==> src/rtl/pwm_tff_controller.sv <==
// pwm_tff_controller
//   PWM generator built around a WIDTH-bit synchronous counter made of toggle
//   cells (cnt <= cnt ^ t_vec).  Period/duty configuration arrives over a
//   valid/ready handshake into shadow registers.  The shadow values are copied
//   to the active registers only at a period boundary, or immediately when
//   idle, so the running waveform never glitches.
//
//   Optional build macro: PWM_DEADTIME_EN
//     defined     : pwm_n is the complement of pwm, and each rising edge of
//                   either output waits DEAD cycles after the other output
//                   falls.  Pulses shorter than DEAD are swallowed.
//     not defined : pwm_n is the plain complement while running; DEAD unused.
//
//   Ports
//     clk         system clock, rising edge
//     rst         synchronous active-high reset
//     en          run request
//     cfg_valid   configuration offered
//     cfg_ready   shadow register free (no configuration pending)
//     cfg_period  terminal count, period = cfg_period + 1 cycles
//     cfg_duty    high time in cycles
//     cnt         toggle-cell counter value
//     period_end  high while running and cnt == active period
//     pwm         registered PWM output
//     pwm_n       registered complementary output
//
//   state | meaning
//   ------+------------------------------------------------------------
//   IDLE  | counter held at 0, outputs low, shadow applied immediately
//   RUN   | counting, shadow applied at period_end
//   STOP  | en dropped; finish the current period, then IDLE
module pwm_tff_controller #(
    parameter int WIDTH = 8,
    parameter int DEAD  = 2
) (
    input  logic             clk,
    input  logic             rst,
    input  logic             en,
    input  logic             cfg_valid,
    output logic             cfg_ready,
    input  logic [WIDTH-1:0] cfg_period,
    input  logic [WIDTH-1:0] cfg_duty,
    output logic [WIDTH-1:0] cnt,
    output logic             period_end,
    output logic             pwm,
    output logic             pwm_n
);

    localparam logic [1:0] S_IDLE = 2'd0;
    localparam logic [1:0] S_RUN  = 2'd1;
    localparam logic [1:0] S_STOP = 2'd2;

    logic [1:0]       state;
    logic [WIDTH-1:0] period_q;
    logic [WIDTH-1:0] duty_q;
    logic [WIDTH-1:0] period_sh;
    logic [WIDTH-1:0] duty_sh;
    logic             pending;
    logic [WIDTH-1:0] t_vec;
    logic             carry;
    logic             running;
    logic             at_tc;
    logic             xfer;
    logic             apply;
    logic             duty_hi;

    assign running    = (state != S_IDLE);
    assign at_tc      = (cnt == period_q);
    assign period_end = running && at_tc;
    assign cfg_ready  = ~pending;
    assign xfer       = cfg_valid && !pending;
    // Idle applies at once; while running only at the wrap edge.
    assign apply      = pending && (!running || at_tc);
    assign duty_hi    = (cnt < duty_q);

    // Toggling every set bit clears the counter; the ripple-AND chain
    // toggles bit i when all lower bits are 1, giving an increment.
    always_comb begin
        t_vec = cnt;
        carry = 1'b1;
        if (!rst && running && !at_tc) begin
            for (int i = 0; i < WIDTH; i++) begin
                t_vec[i] = carry;
                carry    = carry & cnt[i];
            end
        end
    end

    always_ff @(posedge clk) begin
        if (rst) begin
            cnt <= '0;
        end else begin
            cnt <= cnt ^ t_vec;
        end
    end

    always_ff @(posedge clk) begin
        if (rst) begin
            state <= S_IDLE;
        end else begin
            case (state)
                S_IDLE:  if (en) state <= S_RUN;
                S_RUN:   if (!en) state <= S_STOP;
                S_STOP: begin
                    if (en)         state <= S_RUN;
                    else if (at_tc) state <= S_IDLE;
                end
                default: state <= S_IDLE;
            endcase
        end
    end

    always_ff @(posedge clk) begin
        if (rst) begin
            pending   <= 1'b0;
            period_sh <= '0;
            duty_sh   <= '0;
            period_q  <= '0;
            duty_q    <= '0;
        end else begin
            if (apply) begin
                period_q <= period_sh;
                duty_q   <= duty_sh;
            end
            if (xfer) begin
                period_sh <= cfg_period;
                duty_sh   <= cfg_duty;
                pending   <= 1'b1;
            end else if (apply) begin
                pending   <= 1'b0;
            end
        end
    end

`ifdef PWM_DEADTIME_EN
    localparam int            DW      = (DEAD < 1) ? 1 : $clog2(DEAD + 1);
    localparam logic [DW-1:0] DEAD_LD = DW'(DEAD);

    logic [DW-1:0] dt_p;
    logic [DW-1:0] dt_n;
    logic          nom_p;
    logic          nom_n;

    assign nom_p = running && duty_hi;
    assign nom_n = running && !duty_hi;

    // Each output's timer reloads while its nominal level is low and counts
    // down while high; the output rises only once the timer has expired.
    // nom_p and nom_n are exclusive, so both outputs can never be high.
    always_ff @(posedge clk) begin
        if (rst) begin
            pwm   <= 1'b0;
            pwm_n <= 1'b0;
            dt_p  <= DEAD_LD;
            dt_n  <= DEAD_LD;
        end else begin
            if (!nom_p) begin
                pwm  <= 1'b0;
                dt_p <= DEAD_LD;
            end else if (dt_p == '0) begin
                pwm  <= 1'b1;
            end else begin
                dt_p <= dt_p - DW'(1);
            end

            if (!nom_n) begin
                pwm_n <= 1'b0;
                dt_n  <= DEAD_LD;
            end else if (dt_n == '0) begin
                pwm_n <= 1'b1;
            end else begin
                dt_n  <= dt_n - DW'(1);
            end
        end
    end
`else
    always_ff @(posedge clk) begin
        if (rst) begin
            pwm   <= 1'b0;
            pwm_n <= 1'b0;
        end else begin
            pwm   <= running && duty_hi;
            pwm_n <= running && !duty_hi;
        end
    end
`endif

endmodule

==> config.mk <==
export PLATFORM = ihp-sg13g2
export DESIGN_NAME = pwm_tff_controller
export DESIGN_NICKNAME = d
export VERILOG_FILES = /design/src/rtl/pwm_tff_controller.sv
export SDC_FILE = /design/constraint.sdc
export NUM_CORES = 1
export LEC_CHECK = 0
export ABC_AREA = 1
export BUFFER_PORTS_ARGS = -buffer_cell sg13g2_buf_2
export CAP_MARGIN = 15
export CORE_UTILIZATION = 55
export CTS_BUF_LIST = sg13g2_buf_4 sg13g2_buf_8 sg13g2_buf_16
export DETAILED_ROUTE_END_ITERATION = 10
export PLACE_DENSITY = 0.76
export REMOVE_ABC_BUFFERS = 1
export SLEW_MARGIN = 40
export SYNTH_ARGS = -nofsm -noshare
export SYNTH_HDL_FRONTEND = slang
export SYNTH_SLANG_ARGS = --single-unit
==> constraint.sdc <==
create_clock -name clk -period 1.4 [get_ports clk]
set_clock_uncertainty 0.2 [all_clocks]
set_input_delay 0.35 -clock clk [delete_from_list [all_inputs] [get_ports clk]]
set_output_delay 0.35 -clock clk [all_outputs]
set_load 0.05 [all_outputs]
==> reports/qor.txt, run 1 <==
Status -> finished with violations
Failing checks -> setup timing
IO buf count -> 31
Power per cell area -> 551 nW/um^2
CTS tree -> built
Max Freq -> 673 MHz
CP startpoint kind -> flip-flop
Via density per instance -> 4.72
Final hold vios -> 0
Vias in the first global route -> 1,926
Drt total wl -> 6520 um
N_diodes -> 0
Pins Over Slew Limit -> 0
Antenna violation net count after detailed routing -> 0
WL Metal3 -> 2840 um
Drt wl/cell -> 16.8 um
TritonCTS Buffers -> 9
Leak Pwr -> 149 nW
Compound-cell area share of the yosys netlist -> 8.85%
Simple-gate share of the synthesized area -> 25.2%
Yosys warns -> 1
Cells after Synth -> 273
Clock insertion delay at the later pin of the skew report -> 0.23 ns
Util after Layout -> 71.9%
Final Cycle Share -> 106%
Share of the yosys chip area belonging to registers -> 53.8%
Hpwl dp -> 4970 um
Top layer in use -> Metal4
Tapcell count -> 0
Power share of the clock group -> 18.4%
Die area -> 14,700 sq um
Largest family of logic cells by synthesized area -> simple AND/OR/NAND/NOR gates
Final WS setup -> -0.0869 ns
Die X -> 121 um
Via count -> 1,826
Hold crit path type -> in -> reg
Synth-to-Final Area Change -> 25.4%
Sw power -> 0.549 mW
DRC -> 0
Slowest cell on crit path -> dfrbpq_2
Fin Hold WS -> 0.0442 ns
Critical Path RT -> 0.85 ns
Routed length on Metal4 -> 74 um
Min Clock Period, post-route -> 1.49 ns
Count of state elements after synthesis -> 45
Netlist Area Pre-Place -> 4100 sq um
# setup viols final -> 1
CTS clk-pin slew, worst paths -> 0.05 ns
Clock Path Buffers -> 2
Initial DRC count -> 64
Final RePlAce weighted congestion -> 0.460
Least-Margin Pin Slew -> 0.200 ns
Flop pwr share -> 67.5%
Max incr delay on CP -> 0.20 ns
Post-synthesis mux area share -> 0%
IO Count -> 32
Antenna violations before repair -> 0
Buf/Inv on CP -> 1
Worst path arrival time -> 0.94 ns
Post-Syn Area per Cell -> 15.0 sq um
GRT overflow -> 0
Core Footprint -> 7150 sq um
Most frequent cells in the layout -> inv_1 (52), tiehi (45), nand2_1 (32), buf_2 (32)
CP top delay family -> simple AND/OR/NAND/NOR gates
Post-place setup slack -> 0.0684 ns
Peak VDD IR -> 0.00702 V
Largest net degree at the start of global routing -> 9
Sw Ratio -> 19.4%
Starting Density -> 57.3%
Setup TNS -> -0.0869 ns
Commonest non-fill, non-tap cell in the layout -> inv_1
Clk sinks -> 45
WL Metal2 -> 3600 um
CTS hold repair buffers -> 0
DIE HEIGHT -> 121 um
Crit-path max FO -> 2
Nets@finish -> 406
# rows -> 22
Clk root buf -> buf_4
Max-fanout violation count -> 0
Gr usage total -> 6.60%
Slew HR -> 92.0%
Global-route wire length before repair -> 10,700 um
Crit-path cells -> xnor2_1 > nand2_1 > nor2_2 > nand2_2 > nor2b_2 > buf_8
Comb pwr share -> 14.1%
Fillers -> 354
Total of max-cap violations -> 0
Drt first pass iters -> 4
Xor-xnor portion of the synthesized cell area -> 2.83%
H-tree depth -> 3
Unrepaired setup endpoints after global routing -> true
Setup CP Type -> reg -> out
Cell variety after synth -> 25
Critical path endpoint category -> output pin
Share of post-route cells with drive strength above 1 -> 23.8%
Dominant synthesized flop cell -> dfrbpq_1
P_int -> 2.28 mW
-- final timing paths --
path	startpoint	to	slack, ns	cells after the start
max	cnt[1]	period_end	-0.09	6
min	en	state[1]	0.04	2
max reg2reg	cnt[1]	duty_q[1]	0.04	11
min reg2reg	duty_q[0]	duty_q[0]	0.11	2
-- routing by layer --
metal   vias to the layer above  track usage, %
Metal1                     1060               -
Metal2                      748            16.7
Metal3                       18            10.5
Metal4                        0               0
Metal5                        -               0
-- stage by stage --
step                instance area, sq um  std cells  power, mW
global placement                    4860        367       2.27
floorplan                           4320        307       2.16
CTS                                 5110        387       2.83
finish                              5140        387       2.83
global route                        5140        387       2.95
detailed placement                  4860        367       2.28
-- cell families after synthesis --
kind of cell / Yosys count
compound gates: 39
other cells: 1
buf+inv: 60
flops: 45
simple gates: 120
xor+xnor: 8
-- sequential cells by signal (all words and copies together), names as in the netlist --
signal	flops
pwm	1
state	2
period_sh	8
pending	1
duty_q	8
period_q	8
pwm_n	1
cnt	8
duty_sh	8
-- cell usage after synthesis (all sizes together), types with 2 or more instances --
cell | n | area, sq um
a22oi | 5 | 54.2
nand3 | 16 | 145
nor2 | 50 | 432
nor3 | 9 | 96.2
o21ai | 17 | 154
xnor2 | 8 | 116
dfrbpq | 45 | 2200
inv | 50 | 278
buf | 10 | 98.0
nand2b | 2 | 18.1
nand2 | 37 | 279
a21oi | 17 | 154
nor2b | 2 | 18.1
-- power by group through the flow --
stage | registers (mW) | clock network, mW | logic (mW)
after floorplan | 1.93 | 0 | 0.229
after global placement | 1.92 | 0 | 0.349
after detailed placement | 1.92 | 0 | 0.358
after CTS | 1.91 | 0.538 | 0.385
after global routing | 1.91 | 0.590 | 0.444
final | 1.91 | 0.522 | 0.399
-- layout make-up --
cell class              instances  area [sq um]  area share [%]
flip-flops and latches         45          2230            43.4
inverters                      50           278            5.40
multi-input cells             167          1520            29.7
repair buffers                 68           630            12.3
tie cells                      45           327            6.36
clock buffers                   9           131            2.54
clock inverters                 3          16.3           0.318
-- timing repair --
item / in CTS / in global routing
gates resized for setup: 19 / 6
pin swaps: 6 / 0
setup endpoints to repair: 1 / 17
setup buffers: 8 / 0
Power figures use the tool's default switching activity.
==> run 2: changes to the inputs <==
--- a/config.mk
+++ b/config.mk
@@ -8,10 +8,10 @@
 export ABC_AREA = 1
 export BUFFER_PORTS_ARGS = -buffer_cell sg13g2_buf_2
 export CAP_MARGIN = 15
-export CORE_UTILIZATION = 55
+export CORE_UTILIZATION = 45
 export CTS_BUF_LIST = sg13g2_buf_4 sg13g2_buf_8 sg13g2_buf_16
 export DETAILED_ROUTE_END_ITERATION = 10
-export PLACE_DENSITY = 0.76
+export PLACE_DENSITY = 0.66
 export REMOVE_ABC_BUFFERS = 1
 export SLEW_MARGIN = 40
 export SYNTH_ARGS = -nofsm -noshare
==> reports/qor.txt, run 2 (same netlist as run 1, synthesis figures left out) <==
Max Freq -> 681 MHz (+1.3%)
Via density per instance -> 4.68 (-0.78%)
Most frequent cells in the layout -> inv_1 (52), tiehi (45), buf_2 (36)
# setup viols final -> 1 (unchanged)
Leak Pwr -> 240 nW (+60%)
Slew HR -> 91.6% (-0.46 points)
Via count -> 1,793 (-1.8%)
Final WS setup -> -0.0684 ns (+0.0185 ns)
Max-fanout violation count -> 0 (unchanged)
Setup CP Type -> reg -> out
Crit Reg-Reg Endpoint -> duty_q[2]
N_diodes -> 0 (unchanged)
CTS clk-pin slew, worst paths -> 0.04 ns (about the same)
Synth-to-Final Area Change -> 23.8%
Hpwl dp -> 5220 um (+4.9%)
P_int -> 2.27 mW (-0.58%)
DP Cell Count -> 365 (-0.54%)
Final RePlAce weighted congestion -> 0.455 (-1.1%)
Power share of the clock group -> 18.7% (+0.3 points)
Final hold vios -> 0 (unchanged)
Worst reg-to-reg setup slack -> 0.06 ns (+0.02 ns)
Comb pwr share -> 13.4% (-0.7 points)
Peak VDD IR -> 0.00513 V (-27%)
Crit path to -> period_end
Antenna violation net count after detailed routing -> 0 (unchanged)
Pins Over Slew Limit -> 0 (unchanged)
Setup TNS -> -0.0684 ns (+0.0185 ns)
CTS tree -> built
Die X -> 130 um (+7.5%)
Antenna violations before repair -> 0 (unchanged)
Failing checks -> setup timing
Fin cells -> 383 (-1.0%)
Critical path endpoint category -> output pin
Share of post-route cells with drive strength above 1 -> 23.8% (about the same)
Worst-case reg-to-reg path depth -> 11 (unchanged)
Unrepaired setup endpoints after global routing -> true
Clock insertion delay at the later pin of the skew report -> 0.23 ns (about the same)
Nets@finish -> 402 (-0.99%)
Status -> finished with violations
Drt wl/cell -> 17.0 um (+1.1%)
Gr usage total -> 5.50% (-1.1 points)
CP startpoint kind -> flip-flop
Min Clock Period, post-route -> 1.47 ns (-0.0185 ns)
Crit-path max FO -> 2 (unchanged)
Hold crit path type -> in -> reg
Largest net degree at the start of global routing -> 9 (unchanged)
Initial DRC count -> 125 (+95%)
Drt first pass iters -> 4 (unchanged)
Power per cell area -> 554 nW/um^2 (+0.67%)
DIE HEIGHT -> 130 um (+7.5%)
Core Footprint -> 8620 sq um (+21%)
Worst path arrival time -> 0.92 ns (-0.02 ns)
Final Cycle Share -> 105% (-1.3 points)
Drt total wl -> 6520 um (about the same)
Sw Ratio -> 19.4% (-0.024 points)
Setup crit start -> period_q[1]
Flop pwr share -> 67.9% (+0.4 points)
Clk sinks -> 45 (unchanged)
Vias in the first global route -> 1,886 (-2.1%)
# rows -> 24 (+9.1%)
Commonest non-fill, non-tap cell in the layout -> inv_1
H-tree depth -> 3 (unchanged)
Least-Margin Pin Slew -> 0.211 ns (+0.0115 ns)
Die area -> 17,000 sq um (+16%)
GRT overflow -> 0 (unchanged)
Tapcell count -> 0 (unchanged)
Global-route wire length before repair -> 10,500 um (-1.8%)
DRC -> 0 (unchanged)
Critical Path RT -> 0.85 ns (about the same)
IO buf count -> 31 (unchanged)
Reg-to-reg startpoint -> period_q[1]
Clock Path Buffers -> 2 (unchanged)
Starting Density -> 47.5% (-9.8 points)
TritonCTS Buffers -> 9 (unchanged)
Clk root buf -> buf_4
Sw power -> 0.545 mW (-0.73%)
IO Count -> 32 (unchanged)
Total of max-cap violations -> 0 (unchanged)
## run 2: cell types whose count changed in the layout (fill, tap and decap cells not counted), sizes merged
cell	delta
buf	-4
## run 2: layer usage
metal	track usage (%)	vias up	part of all wire, %	wire length, um
Metal1	-	1053	-	-
Metal2	13.7	722	55	3560
Metal3	8.90	18	44	2880
Metal4	0	0	1.3	82
Metal5	0	-	0	0
## run 2: through the flow
step	hold WS, ns	cell area, sq um	setup WS (ns)	util (%)	power (mW)
2_1_floorplan	0.0860	4320	-0.187	-	2.16
3_3_place_gp	0.103	4820	0.0866	56.0	2.27
3_5_place_dp	0.107	4820	0.0856	56.0	2.28
4_1_cts	0.0416	5030	-0.0669	58.4	2.83
5_1_grt	0.0309	5070	-0.125	58.8	2.93
6_report	0.0555	5070	-0.0684	58.8	2.81
## run 2: power by group through the flow
stage | combinational (mW) | clock, mW | sequential (mW)
after detailed placement | 0.350 | 0 | 1.93
final | 0.378 | 0.526 | 1.91
after global routing | 0.426 | 0.591 | 1.91
after CTS | 0.371 | 0.547 | 1.91
after floorplan | 0.229 | 0 | 1.93
after global placement | 0.345 | 0 | 1.92
## run 2: worst min-delay path by stage
| stage | from | end | slack (ns) | depth (start not counted) |
|---|---|---|---|---|
| 2_1_floorplan | duty_q[0] | duty_q[0] | 0.09 | 2 |
| 3_3_place_gp | state[0] | state[1] | 0.10 | 2 |
| 3_5_place_dp | duty_q[0] | duty_q[0] | 0.11 | 2 |
| 4_1_cts | en | state[1] | 0.04 | 2 |
| 5_1_grt | en | state[1] | 0.03 | 2 |
| 6_report | en | state[1] | 0.06 | 2 |
## run 2: final cells by class
cell class              count  area [sq um]
repair buffers             64           570
fillers                   501          3550
inverters                  50           278
multi-input cells         167          1520
clock buffers               9           131
flip-flops and latches     45          2230
tie cells                  45           327
clock inverters             3          16.3
## run 2: timing repair
item / 4_1_cts / 5_1_grt
endpoints found under the setup margin: 1 / 14
pin swaps: 2 / 2
gates resized for setup: 15 / 6
setup buffers: 3 / 3
cloned: 0 / 0
hold buffers: 0 / 0
## run 2: worst max-delay path, cell delays in order (launching register included)
cell	delay, ns
dfrbpq_2	0.20
xnor2_1	0.09
nand2_1	0.08
nor2_2	0.07
nand2_2	0.08
nor2b_2	0.07
buf_8	0.10
